===== src/rtl/b01_pkg.sv =====
// Shared types for the b01 serial operand driver: FSM state encoding and default width.
// No logic, no latency, no backpressure.
// Imported by b01_shreg and b01_driver.
package b01_pkg;

  localparam int B01_WIDTH = 8;

  typedef enum logic [1:0] {
    IDLE  = 2'd0,
    SHIFT = 2'd1,
    DRAIN = 2'd2,
    DONE  = 2'd3
  } state_t;

endpackage


===== src/rtl/b01_shreg.sv =====
// Parallel-load, right-shifting register whose bit 0 is the registered serial output.
// Load or shift takes effect on the next clock edge; load has priority over shift.
// No backpressure: the owner decides when to load and when to shift.
module b01_shreg
  import b01_pkg::*;
#(
  parameter int WIDTH = B01_WIDTH
) (
  input  logic             clock,
  input  logic             reset,
  input  logic             i_load,
  input  logic             i_shift,
  input  logic [WIDTH-1:0] i_din,
  output logic             o_bit0
);

  logic [WIDTH-1:0] r_q;

  // Zeros shift in from the top, so after WIDTH shifts the serial output is 0.
  always_ff @(posedge clock) begin
    if (reset) begin
      r_q <= '0;
    end else if (i_load) begin
      r_q <= i_din;
    end else if (i_shift) begin
      r_q <= {1'b0, r_q[WIDTH-1:1]};
    end
  end

  assign o_bit0 = r_q[0];

endmodule


===== src/rtl/b01_driver.sv =====
// Serializes an operand pair LSB-first onto line1/line2 and deserializes the comparator's outp reply.
// Latency: operand accept to res_valid is WIDTH+2 cycles. Optional B01_DRIVER_OVF_EN adds sticky res_ovf.
// Backpressure: op_ready only in IDLE; the result is held in DONE until res_valid & res_ready.
module b01_driver
  import b01_pkg::*;
#(
  parameter int WIDTH = B01_WIDTH
) (
  input  logic             clock,
  input  logic             reset,
  input  logic             op_valid,
  output logic             op_ready,
  input  logic [WIDTH-1:0] op_a,
  input  logic [WIDTH-1:0] op_b,
  output logic             line1,
  output logic             line2,
  input  logic             outp,
  input  logic             overflw,
  output logic             res_valid,
  input  logic             res_ready,
  output logic [WIDTH-1:0] res_data
`ifdef B01_DRIVER_OVF_EN
  ,
  output logic             res_ovf
`endif
);

  localparam int CW = $clog2(WIDTH + 1);
  localparam logic [CW-1:0] LAST_BIT = CW'(WIDTH - 1);

  state_t           r_state;
  state_t           w_state_nxt;
  logic [CW-1:0]    r_cnt;
  logic [WIDTH-1:0] r_res;
  logic             w_load;
  logic             w_shift;
  logic             w_cap;

  always_ff @(posedge clock) begin
    if (reset) begin
      r_state <= IDLE;
    end else begin
      r_state <= w_state_nxt;
    end
  end

  always_comb begin
    w_state_nxt = r_state;
    w_load      = 1'b0;
    w_shift     = 1'b0;
    w_cap       = 1'b0;
    op_ready    = 1'b0;
    res_valid   = 1'b0;
    case (r_state)
      IDLE: begin
        op_ready = 1'b1;
        if (op_valid) begin
          w_load      = 1'b1;
          w_state_nxt = SHIFT;
        end
      end
      SHIFT: begin
        w_shift = 1'b1;
        // The reply to bit k arrives one cycle after bit k left, so the first SHIFT cycle captures nothing.
        w_cap   = (r_cnt != '0);
        if (r_cnt == LAST_BIT) begin
          w_state_nxt = DRAIN;
        end
      end
      DRAIN: begin
        w_cap       = 1'b1;
        w_state_nxt = DONE;
      end
      DONE: begin
        res_valid = 1'b1;
        if (res_ready) begin
          w_state_nxt = IDLE;
        end
      end
      default: begin
        w_state_nxt = IDLE;
      end
    endcase
  end

  always_ff @(posedge clock) begin
    if (reset) begin
      r_cnt <= '0;
    end else if (w_load) begin
      r_cnt <= '0;
    end else if (w_shift) begin
      r_cnt <= r_cnt + CW'(1);
    end
  end

  // r_cnt is one ahead of the bit being answered, including the DRAIN cycle where it equals WIDTH.
  always_ff @(posedge clock) begin
    if (reset) begin
      r_res <= '0;
    end else if (w_load) begin
      r_res <= '0;
    end else if (w_cap) begin
      for (int i = 0; i < WIDTH; i++) begin
        if (r_cnt == CW'(i + 1)) begin
          r_res[i] <= outp;
        end
      end
    end
  end

  assign res_data = r_res;

`ifdef B01_DRIVER_OVF_EN
  logic r_ovf;

  always_ff @(posedge clock) begin
    if (reset) begin
      r_ovf <= 1'b0;
    end else if (w_load) begin
      r_ovf <= 1'b0;
    end else if (w_cap) begin
      r_ovf <= r_ovf | overflw;
    end
  end

  assign res_ovf = r_ovf;
`else
  logic w_unused_ovf;
  assign w_unused_ovf = overflw;
`endif

  b01_shreg #(
    .WIDTH(WIDTH)
  ) u_shreg_a (
    .clock  (clock),
    .reset  (reset),
    .i_load (w_load),
    .i_shift(w_shift),
    .i_din  (op_a),
    .o_bit0 (line1)
  );

  b01_shreg #(
    .WIDTH(WIDTH)
  ) u_shreg_b (
    .clock  (clock),
    .reset  (reset),
    .i_load (w_load),
    .i_shift(w_shift),
    .i_din  (op_b),
    .o_bit0 (line2)
  );

endmodule


===== config.mk =====
export PLATFORM = ihp-sg13g2
export DESIGN_NAME = b01_driver
export DESIGN_NICKNAME = d
export VERILOG_FILES = /design/src/rtl/b01_pkg.sv /design/src/rtl/b01_shreg.sv /design/src/rtl/b01_driver.sv
export SDC_FILE = /design/constraint.sdc
export NUM_CORES = 1
export LEC_CHECK = 0
export BUFFER_PORTS_ARGS = -buffer_cell sg13g2_buf_4
export CAP_MARGIN = 30
export CORE_UTILIZATION = 30
export DETAILED_ROUTE_END_ITERATION = 6
export SYNTH_ARGS = -nofsm -noshare
export SYNTH_HDL_FRONTEND = slang
export SYNTH_SLANG_ARGS = --single-unit

===== constraint.sdc =====
create_clock -name clock -period 3.4 [get_ports clock]
set_clock_uncertainty 0.1 [all_clocks]
set_input_delay 0.51 -clock clock [delete_from_list [all_inputs] [get_ports clock]]
set_output_delay 0.51 -clock clock [all_outputs]
set_load 0.05 [all_outputs]

==> results of run 1 <==
## power by group through the flow
stage	sequential, mW	combinational [mW]	clock [mW]
3_3_place_gp	0.523	0.108	0
5_1_grt	0.521	0.121	0.202
2_1_floorplan	0.524	0.0838	0
4_1_cts	0.519	0.110	0.185
6_report	0.519	0.109	0.179
3_5_place_dp	0.524	0.109	0
## worst reg2reg max path: stages, from the launching register on
cell	delay, ns
sg13g2_dfrbpq_1	0.19
sg13g2_buf_1	0.16
sg13g2_nor2b_2	0.21
sg13g2_buf_1	0.16
sg13g2_buf_1	0.20
sg13g2_a22oi_1	0.11
sg13g2_a21oi_1	0.10
## synthesized netlist by cell type
| library cell | count | area, sq um |
|---|---|---|
| sg13g2_a21oi_1 | 17 | 154 |
| sg13g2_a21oi_2 | 1 | 14.5 |
| sg13g2_a22oi_1 | 14 | 152 |
| sg13g2_and2_1 | 8 | 72.6 |
| sg13g2_buf_1 | 2 | 14.5 |
| sg13g2_buf_16 | 1 | 45.4 |
| sg13g2_buf_2 | 3 | 27.2 |
| sg13g2_buf_8 | 2 | 47.2 |
| sg13g2_dfrbpq_1 | 30 | 1470 |
| sg13g2_inv_1 | 3 | 16.3 |
| sg13g2_mux2_1 | 4 | 72.6 |
| sg13g2_nand2_1 | 20 | 145 |
| sg13g2_nand2b_1 | 2 | 18.1 |
| sg13g2_nand2b_2 | 1 | 14.5 |
| sg13g2_nand3_1 | 12 | 109 |
| sg13g2_nand4_1 | 3 | 32.7 |
| sg13g2_nor2_1 | 9 | 65.3 |
| sg13g2_nor2_2 | 1 | 10.9 |
| sg13g2_nor2b_1 | 3 | 27.2 |
| sg13g2_nor2b_2 | 1 | 12.7 |
| sg13g2_nor3_1 | 2 | 18.1 |
| sg13g2_nor4_1 | 1 | 10.9 |
| sg13g2_o21ai_1 | 6 | 54.4 |
| sg13g2_tiehi | 1 | 7.26 |
| sg13g2_xnor2_1 | 3 | 43.5 |
| sg13g2_xor2_1 | 2 | 29.0 |
## cell type report
| cell class | instances | area, sq um | share of cell area |
|---|---|---|---|
| Sequential cell | 30 | 1470 | 0.428 |
| Multi-Input combinational cell | 110 | 1060 | 0.308 |
| Timing Repair Buffer | 41 | 530 | 0.154 |
| Tie cell | 30 | 218 | 0.0634 |
| Clock buffer | 9 | 131 | 0.0381 |
| Inverter | 3 | 16.3 | 0.00476 |
| Clock inverter | 2 | 10.9 | 0.00317 |
## path summary, 6_finish.rpt
check | start | cells after the start | slack [ns] | end
setup reg to reg | r_state[0] | 6 | 2.04 | u_shreg_b.r_q[5]
hold / removal | res_data[4] | 2 | 0.19 | res_data[4]
hold reg to reg | res_data[4] | 2 | 0.19 | res_data[4]
setup / recovery | r_state[0] | 3 | 1.94 | op_ready
## routing by layer
metal / GRT usage / part of all wire / up-vias
Metal3: 0.0608 / 0.41 / 14
Metal4: 0 / 0.010 / 0
Metal1: - / - / 674
Metal2: 0.108 / 0.58 / 493
Metal5: 0 / 0 / -
## registers in the layout (all words and copies together), names as in the netlist
register       cells
u_shreg_a.r_q      8
u_shreg_b.r_q      8
r_state            2
res_data           8
r_cnt              4
## per-stage QoR
stage	std cells	worst slack [ns]	hold slack, ns
3_3_place_gp	214	1.88	0.183
4_1_cts	225	1.92	0.195
6_report	225	1.94	0.191
5_1_grt	225	1.84	0.208
3_5_place_dp	214	1.86	0.186
2_1_floorplan	181	2.21	0.178
## kinds of logic after synthesis
| logic type | Yosys count | share of synthesized area |
|---|---|---|
| and+or+nand+nor | 63 | 0.200 |
| AOI/OAI and AO/OA | 38 | 0.140 |
| DFF | 30 | 0.547 |
| buffers and inverters | 11 | 0.0561 |
| xor gates and xnor gates | 5 | 0.0270 |
| muxes | 4 | 0.0270 |
| other | 1 | 0.00270 |
==> out/summary.md, run 1 <==
The fraction of final layout cells sized beyond drive strength 1 works out to 0.200. The worst setup path is captured at a primary output. For this run, the slowest stage of the critical path takes 0.18 ns.

On the critical path the largest part of the delay comes from buffers and inverters. Entering global routing, the biggest net connects 9 pins. TritonCTS built the clock tree. The total iterations of the first detailed-routing run is 4, and the die width is 130 um. The number of global-route vias before repair came out at 1198. In the routed design, unresolved DRC markers number 0.

STA classifies the critical path startpoint as a flop. The final cycle utilization of the critical path came out at 0.430. Placed wire-length estimate after detailed placement: 3690 um.

The run gives 0.315 as the starting density of the core. The path type of the worst setup path is flop to primary output. After detailed routing, the Metal4 layer carries 47 um of wire.

The finished cells cover 0.00343 sq mm. For the upper clock frequency limit, the log shows 683 MHz. Setup repair after global routing left no endpoint under its margin. The netlist uses 26 different library cells. The final period demand of the worst path came out at 1.46 ns. The flow inserted 0 tap cells. After detailed routing, the wire length on Metal2 is 2720 um. The tools report the utilization after layout as 0.402. The internal power of the cells totals 0.650 mW.

In this run, the number of DRC markers left after iteration 0 of detailed routing was 46. The longest clock path from root to sink contains 2 buffers. The first global-routing pass estimated 7400 um of wire.

The clock net in this run drives a total of 30 sinks. Using the TritonRoute via totals, the vias-per-cell ratio works out to 5.25. Data arrives at the worst endpoint at 0.85 ns.

The tools report the total leakage power as 334 nW. The run gives 4690 um as the total wire length. The logs give 0 ns for the setup TNS and 0 for the number of max-fanout violations in the final report. The layout has 547 filler cells. The peak fanout along the critical path works out to 7. The run gives 0.547 as the sequential share of the synthesized area. The logs give 0.0408 for the overall global routing resource usage and 0 for the number of max-slew violations in the final report.

The number of antenna diodes in the final layout is 0. The die covers 0.0168 sq mm. Clock tree synthesis selected as its root buffer the cell sg13g2_buf_4. The max-capacitance violation count was 0. The number of warnings reported in the yosys synthesis log was 1; the post-layout total power was 0.806 mW. Combinational share of power: 0.135. Post-CTS repair changed the size of 0 cells. The initial antenna violation count was 0; the proportion of power drawn by flip-flops and latches was 0.643.

From synthesis to final layout, the design area changed by 27.8%. The detailed router placed 1181 vias in this run. In this run the number of H-tree levels came out at 3.

The count of nets left with antenna violations once routing finished came out at 0. The run finished with clean final reports. Dividing total power by cell area gives a power density of 235 mW/mm^2.

The logs give 0 for the final-report setup violation count and 247 for the final layout net count. The run gives 0.864 as the relative slew slack. Part of the power in the clock network: 0.221. Leaving out fill and tap cells, the most frequent cell in the layout is sg13g2_buf_4. The count of buffering cells on the critical path with inverters included came out at 2. The count of buffers from port buffering is 32. After detailed routing, the average wire length per cell comes to 20.8 um. In this run the cell area of the synthesized design comes to 0.00269 sq mm.

The tools report the total global routing overflow as 0. The logs give 2.79 ns for the data required time of the critical path and 9 for the number of buffers created by CTS. The y dimension of the die was 130 um; the weighted congestion reported at the end of routability-driven placement was 0.469. The count of endpoints failing hold in the final timing report is 0.

The min-delay analysis places its worst path in the category flop to flop. Row generation in the floorplan step produced 24 rows. The run gives 0 as the count of hold-fix buffers inserted at cts. Traced cell by cell, the critical path runs through buf_1, nor2_2, buf_4.

The clock transition time at the flip-flop clock pins of the worst setup and hold paths works out to 0.03 ns. For the gate count after technology mapping, the log shows 152. For the worst-skew pair, the clock arrives at the later sink with an insertion delay of 0.22 ns.

The switching fraction of total power works out to 0.194. 34 I/O pins were placed. Once placement finished, the instance area stood at 0.00329 sq mm.

The transition at the pin with the smallest max-transition slack works out to 0.342 ns. Mean instance size in the synthesized netlist: 17.7 sq um. The slowest stage of the critical path is the sg13g2_dfrbpq_1 cell.

The floorplan step defined a core boundary enclosing 0.00853 sq mm. Summed over all nets, the switching power comes to 0.157 mW. The top cell types in the final layout, fill and taps aside, are sg13g2_buf_4 (41), sg13g2_dfrbpq_1 (30), sg13g2_tiehi (30). The highest ir drop seen on vdd was 1.40 mV.

In the detailed route, the total length drawn on Metal3 is 1920 um. The number of flip-flops and latches in the synthesized netlist is 30, and the total setup buffers inserted after CTS is 0.
No activity file was read; power rests on OpenSTA's default activity.
==> run 2: changes to the inputs <==
==> constraint.sdc (replaced) <==
create_clock -name clock -period 1.3 [get_ports clock]
set_clock_uncertainty 0.1 [all_clocks]
set_input_delay 0.195 -clock clock [delete_from_list [all_inputs] [get_ports clock]]
set_output_delay 0.195 -clock clock [all_outputs]
set_load 0.05 [all_outputs]
==> run 2 against run 1 <==
  * Combinational power increased to 2.7 times the previous value
  * Non-clock buffer count increased by 3
  * Worst hold slack lost 0.15 ns
  * First-iteration DRC count up 22%
  * Via count down 0.25%
  * Count of clock-buffer cells in the layout unchanged
  * Register-to-register slack got worse by 1.9 ns
  * Global-route usage is 0.17 points higher
  * Utilization is 0.47 points higher
  * Wire length decreased by 0.28%
  * Clock power grew to 2.6 times the previous value
==> out/summary.md, run 2 (synthesis gave the netlist of run 1 again) <==
Library cell contributing the largest single delay on the critical path: sg13g2_dfrbpq_1 (unchanged). Setup repair after global routing left no endpoint under its margin. The number of max-fanout violations in the final report was 0 (unchanged); the transition at the pin with the smallest max-transition slack was 0.350 ns (was 0.342 ns). The iteration-0 DRC count of the detailed router came out at 56 (was 46).

The fraction of final layout cells sized beyond drive strength 1 works out to 0.206 (was 0.200). Leading cell types in the layout, fill and taps excluded: sg13g2_buf_4 (42), sg13g2_dfrbpq_1 (30), sg13g2_tiehi (30) (was sg13g2_buf_4 (41), sg13g2_dfrbpq_1 (30), sg13g2_tiehi (30)). The path type of the worst setup path was flop to flop (was flop to primary output).

The placeable core area was 0.00853 sq mm (unchanged); the count of endpoints failing hold in the final timing report was 0 (unchanged). The data required time of the critical path is 1.30 ns (was 2.79 ns), and the total placed instance area is 0.00331 sq mm (was 0.00329 sq mm). Number of global-route vias before repair: 1269 (was 1198). The worst setup slack before clock tree synthesis was 0.101 ns (was 1.86 ns).

Final cycle utilization of the critical path: 0.919. TritonCTS built the clock tree. The tools report the clock latency on the worst-skew pair as 0.22 ns (about the same). The count of buffering cells on the critical path with inverters included was 2 (unchanged); the switching fraction of total power was 0.195 (was 0.194). The count of buffers from port buffering was 32 (unchanged); the post-layout total power was 2.12 mW (was 0.806 mW). The logs give 0.105 ns (was 1.94 ns) for the worst path setup slack after routing and 3740 um (was 3690 um) for the placed wire-length estimate after detailed placement.

The tools report the maximum number of buffers from clock root to sink as 2 (unchanged). The peak fanout along the critical path works out to 8 (was 7). The weighted congestion reported at the end of routability-driven placement was 0.469 (about the same); the longest individual stage delay on the worst path was 0.24 ns (was 0.18 ns). Most frequent standard cell in the layout excluding fill and tap cells: sg13g2_buf_4 (unchanged).

The total power per unit cell area was 611 mW/mm^2 (was 235 mW/mm^2); the total global routing overflow was 0 (unchanged). The worst path in the final design needs a cycle of 1.19 ns, including I/O delays and setup. The logs give 0.00347 sq mm (was 0.00343 sq mm) for the post-route standard cell area excluding fillers and 329 nW (was 334 nW) for the total leakage power. The total wire length is 4670 um (was 4690 um), and the final layout net count is 250 (was 247). The synthesis-to-layout area growth came out at 29.3% (was 27.8%). The vias per cell is 5.17 (was 5.25). Largest net degree at the start of global routing: 9 (unchanged). The path depth of the worst reg2reg path is 6 (unchanged). The number of inserted diodes came out at 0 (unchanged). The tools report the highest ir drop seen on vdd as 4.04 mV (was 1.40 mV). The tools report the site row count as 24 (unchanged). Number of max-slew violations in the final report: 0 (unchanged). The number of nets with antenna violations after detailed routing is 0 (unchanged). The average detailed-routed wire length per instance was 20.5 um (was 20.8 um). The overall global routing resource usage was 0.0425 (was 0.0408). By instance count, the cell type seen most on the critical path is sg13g2_buf_1. The max-capacitance violation count was 0 (unchanged). The number of buffers created by CTS was 9 (unchanged); the total iterations of the first detailed-routing run was 4 (unchanged). The setup TNS was 0 ns (unchanged). The tools report the H-tree depth as 3 (unchanged). For the die outline area, the log shows 0.0168 sq mm (unchanged). Kind of cell adding the most delay to the critical path: buffers and inverters (unchanged).

The power spent charging and discharging nets was 0.413 mW (was 0.157 mW); the number of remaining DRC errors was 0 (unchanged). For the first-pass GRT wire length, the log shows 7720 um (was 7400 um). Chain of cells forming the critical path: buf_1, nor2_2, and2_1, buf_1, a22oi_1, a21oi_1 (was buf_1, nor2_2, buf_4). The number of ports placed on the die boundary was 34 (unchanged); the number of sinks on the clock net was 30 (unchanged).

The tap cell count was 0 (unchanged). For the relative slew slack, the log shows 0.860 (was 0.864). The proportion of power drawn by flip-flops and latches was 0.642 (was 0.643); the utilization after layout was 0.407 (was 0.402). The starting density of the core is 0.315 (unchanged). Type of element launching the critical path: a flop (unchanged).

Static timing analysis puts the maximum clock frequency at 837 MHz. The root buffer cell is sg13g2_buf_4 (unchanged). The internal power component is 1.71 mW (was 0.650 mW), and the total number of vias is 1178 (was 1181). The tools report the part of the power in the clock network as 0.221 (about the same).

The initial antenna violation count was 0 (unchanged). The signal arrival time at the worst endpoint came out at 1.19 ns (was 0.85 ns). The type of element capturing the critical path was a flop (was a primary output). The class of the tightest hold or removal check is primary input to flop (was flop to flop).

The total number of cells along the worst setup path is 6 (was 3), and the die width is 130 um (unchanged). Y dimension of the die: 130 um (unchanged). Clock transition time at the flip-flop clock pins of the worst setup and hold paths: 0.04 ns (was 0.03 ns). The final-report setup violation count was 0 (unchanged); the number of stages on the worst hold path was 3 (was 2). For the combinational share of power, the log shows 0.138 (was 0.135). The run finished with clean final reports.
-- run 2: cell types whose count changed in the layout (fill, tap and decap cells not counted) --
cell / change
sg13g2_buf_4: +1
sg13g2_dlygate4sd3_1: +1
sg13g2_buf_2: +1
-- run 2: per-layer routing --
layer	wire [um]	vias to the layer above	GRT usage	part of all wire
Metal1	-	683	-	-
Metal2	2740	485	0.113	0.59
Metal3	1880	8	0.0630	0.40
Metal4	31	2	0	0.0066
Metal5	28	-	0	0.0060
-- run 2: through the flow --
step	std cells	hold slack [ns]
floorplan	181	0.178
global placement	216	0.187
detailed placement	216	0.191
CTS	227	0.0125
global route	228	0.0304
finish	228	0.0452
-- run 2: final cells by class --
type	instances	area [sq um]
sequential	30	1470
clock buffer	9	131
clock inverter	2	10.9
multi-input combinational	110	1060
tie	30	218
fill	553	5060
timing repair buffer	44	570
inverter	3	16.3
-- run 2: tightest hold or removal path, cell delays in order --
cell and delay [ns]:
sg13g2_buf_4 0.06, sg13g2_nand2_1 0.03, sg13g2_a21oi_1 0.05
-- run 2: power by group through the flow --
stage          Sequential [mW]  Clock [mW]  Combinational (mW)
5_1_grt                   1.37       0.529               0.329
2_1_floorplan             1.37           0               0.219
4_1_cts                   1.36       0.484               0.292
3_3_place_gp              1.37           0               0.289
3_5_place_dp              1.37           0               0.291
6_report                  1.36       0.468               0.292
-- run 2: path summary, 6_finish.rpt --
kind                                  start          endpoint  slack (ns)
worst max-delay path             r_state[0]  u_shreg_a.r_q[1]        0.11
worst min-delay path                op_b[7]  u_shreg_b.r_q[7]        0.05
worst max register to register   r_state[0]  u_shreg_a.r_q[1]        0.11
worst min register to register  res_data[6]       res_data[6]        0.20
-- run 2: what timing repair did --
item / CTS / global route
setup endpoints to repair: 0 / 4
hold buffers: 0 / 1
hold endpoints to repair: 0 / 2
setup buffers: 0 / 0
resized for setup: 0 / 1
==> run 3: changes to the inputs <==
--- a/config.mk
+++ b/config.mk
@@ -9,6 +9,7 @@
 export CAP_MARGIN = 30
 export CORE_UTILIZATION = 30
 export DETAILED_ROUTE_END_ITERATION = 6
+export PLACE_DENSITY = 0.48
 export SYNTH_ARGS = -nofsm -noshare
 export SYNTH_HDL_FRONTEND = slang
 export SYNTH_SLANG_ARGS = --single-unit
==> run 3 against run 2 <==
  * Clock power increased by 3%
  * Register-to-register slack got worse by 0.02 ns
  * Die area stayed put
  * Maximum frequency is 1.4% lower
  * Critical endpoint is now u_shreg_b.r_q[0]
  * Largest cell class unchanged
  * Largest power group unchanged
==> out/summary.md, run 3 (synthesis gave the netlist of run 1 again) <==
The clock transition time at the flip-flop clock pins of the worst setup and hold paths was 0.04 ns (about the same); the signal arrival time at the worst endpoint was 1.20 ns (was 1.19 ns). The run gives 0.509 (was 0.469) as the weighted congestion reported at the end of routability-driven placement. The flow ran to the end, and the final reports show no timing, DRC or antenna violations. The placed cell count was 216 (unchanged). Switching fraction of total power: 0.201 (was 0.195).

The total number of vias came out at 1222 (was 1178). The placeable core area was 0.00853 sq mm (unchanged); the number of buffers created by CTS was 9 (unchanged). The number of sinks on the clock net was 30 (unchanged). Final-report setup violation count: 0 (unchanged).

TritonCTS built the clock tree. The first-pass GRT wire length was 8060 um (was 7720 um); the y dimension of the die was 130 um (unchanged). The tools report the number of remaining DRC errors as 0 (unchanged). The tap cell count was 0 (unchanged). The run gives 34 (unchanged) as the number of ports placed on the die boundary. The max-capacitance violation count was 0 (unchanged); the number of inserted diodes was 0 (unchanged).

The run gives 5000 um (was 4670 um) as the total wire length. The transition at the pin with the smallest max-transition slack was 0.383 ns (was 0.350 ns); the clock latency on the worst-skew pair was 0.22 ns (about the same). The total iterations of the first detailed-routing run came out at 4 (unchanged). The synthesis-to-layout area growth came out at 29.0% (was 29.3%). For the final non-filler cell total, the log shows 227 (was 228). Type of element capturing the critical path: a flop (unchanged). The average detailed-routed wire length per instance came out at 22.0 um (was 20.5 um). Relative slew slack: 0.847 (was 0.860).

Total power per unit cell area: 619 mW/mm^2 (was 611 mW/mm^2). The site row count is 24 (unchanged). The highest ir drop seen on vdd is 8.06 mV (was 4.04 mV). For the maximum number of buffers from clock root to sink, the log shows 2 (unchanged). The vias per cell was 5.38 (was 5.17); the data required time of the critical path was 1.29 ns (was 1.30 ns). The placed wire-length estimate after detailed placement is 3930 um (was 3740 um). The longest individual stage delay on the worst path was 0.25 ns (was 0.24 ns).

The final layout net count is 249 (was 250). Setup repair after global routing left no endpoint under its margin. The class of the tightest hold or removal check is primary input to flop (unchanged).

The final period demand of the worst path is 1.21 ns (was 1.19 ns). The tools report the combinational share of power as 0.141 (was 0.138). The upper clock frequency limit is 826 MHz (was 837 MHz).

The number of global-route vias before repair came out at 1291 (was 1269). The die width was 130 um (unchanged); the power spent charging and discharging nets was 0.431 mW (was 0.413 mW). Leading cell types in the layout, fill and taps excluded: sg13g2_buf_4 (41), sg13g2_dfrbpq_1 (30), sg13g2_tiehi (30) (was sg13g2_buf_4 (42), sg13g2_dfrbpq_1 (30), sg13g2_tiehi (30)).

Number of nets with antenna violations after detailed routing: 0 (unchanged). Type of element launching the critical path: a flop (unchanged). Chain of cells forming the critical path: nor2_2, and2_1, buf_1, a22oi_1, a21oi_1 (was buf_1, nor2_2, and2_1, buf_1, a22oi_1, a21oi_1). The most frequent standard cell in the layout excluding fill and tap cells was sg13g2_buf_4 (unchanged). The H-tree depth came out at 3 (unchanged). The total global routing overflow is 0 (unchanged), and the setup TNS is 0 ns (unchanged). The tools report the total setup buffers inserted after CTS as 0 (unchanged). The starting density of the core is 0.315 (unchanged), and the total leakage power is 333 nW (was 329 nW). The fraction of final layout cells sized beyond drive strength 1 works out to 0.203 (was 0.206). Die outline area: 0.0168 sq mm (unchanged). Initial antenna violation count: 0 (unchanged). The final cycle utilization of the critical path is 0.932 (was 0.919), and the iteration-0 DRC count of the detailed router is 25 (was 56). The number of max-slew violations in the final report is 0 (unchanged), and the largest net degree at the start of global routing is 9 (unchanged). The proportion of power drawn by flip-flops and latches is 0.635 (was 0.642). Path type of the worst setup path: flop to flop (unchanged). Peak fanout along the critical path: 8 (unchanged). Library cell contributing the largest single delay on the critical path: sg13g2_dfrbpq_1 (unchanged). The internal power component is 1.71 mW (about the same). Count of endpoints failing hold in the final timing report: 0 (unchanged).

For the overall global routing resource usage, the log shows 0.0435 (was 0.0425). The logs give 0 (unchanged) for the number of max-fanout violations in the final report and 0.224 (was 0.221) for the part of the power in the clock network. The count of buffers from port buffering was 32 (unchanged); the number of instances resized during post-cts repair was 0 (unchanged). The root buffer cell is sg13g2_buf_4 (unchanged).

Count of hold-fix buffers inserted at cts: 0 (unchanged).
run 3: cell types whose count changed in the layout (fill, tap and decap cells not counted), sizes merged:
cell and delta:
dlygate4sd3 -1
run 3: final timing paths:
check	end	cells past startpoint	slack [ns]	from
max	u_shreg_b.r_q[0]	5	0.09	r_state[1]
min	u_shreg_a.r_q[1]	2	0.04	reset
max reg2reg	u_shreg_b.r_q[0]	5	0.09	r_state[1]
min reg2reg	res_data[6]	2	0.19	res_data[6]
run 3: metrics by stage:
step / utilization / area, sq um / setup WS, ns / total power [mW] / hold WS [ns]
6_report: 0.406 / 3460 / 0.0887 / 2.14 / 0.0413
5_1_grt: 0.406 / 3460 / 0.00707 / 2.24 / 0.0277
4_1_cts: 0.406 / 3460 / 0.0979 / 2.16 / 0.0372
3_5_place_dp: 0.389 / 3320 / 0.116 / 1.68 / 0.184
3_3_place_gp: 0.389 / 3320 / 0.165 / 1.67 / 0.180
2_1_floorplan: - / 2900 / 0.108 / 1.59 / 0.178
run 3: per-layer routing:
metal / wire length, um / global-route usage / up-vias
Metal5: 7 / 0 / -
Metal4: 22 / 0 / 2
Metal3: 2190 / 0.0688 / 13
Metal2: 2780 / 0.110 / 533
Metal1: - / - / 674
run 3: power groups by stage:
stage	Combinational (mW)	Sequential, mW	Clock [mW]
6_report	0.302	1.36	0.481
5_1_grt	0.334	1.37	0.541
4_1_cts	0.303	1.36	0.499
3_5_place_dp	0.302	1.38	0
3_3_place_gp	0.296	1.37	0
2_1_floorplan	0.219	1.37	0
run 3: layout make-up:
class	count	area, sq um
inverter	3	16.3
clock buffer	9	131
multi-input combinational	110	1060
fill	549	5070
timing repair buffer	43	561
clock inverter	2	10.9
tie	30	218
sequential	30	1470
run 3: critical path, delay by kind of cell (launching register included):
family                 cells  cell delay [ns]
buffers and inverters      1             0.19
DFF                        1             0.25
and+or+nand+nor            2             0.32
AOI/OAI and AO/OA          2             0.22
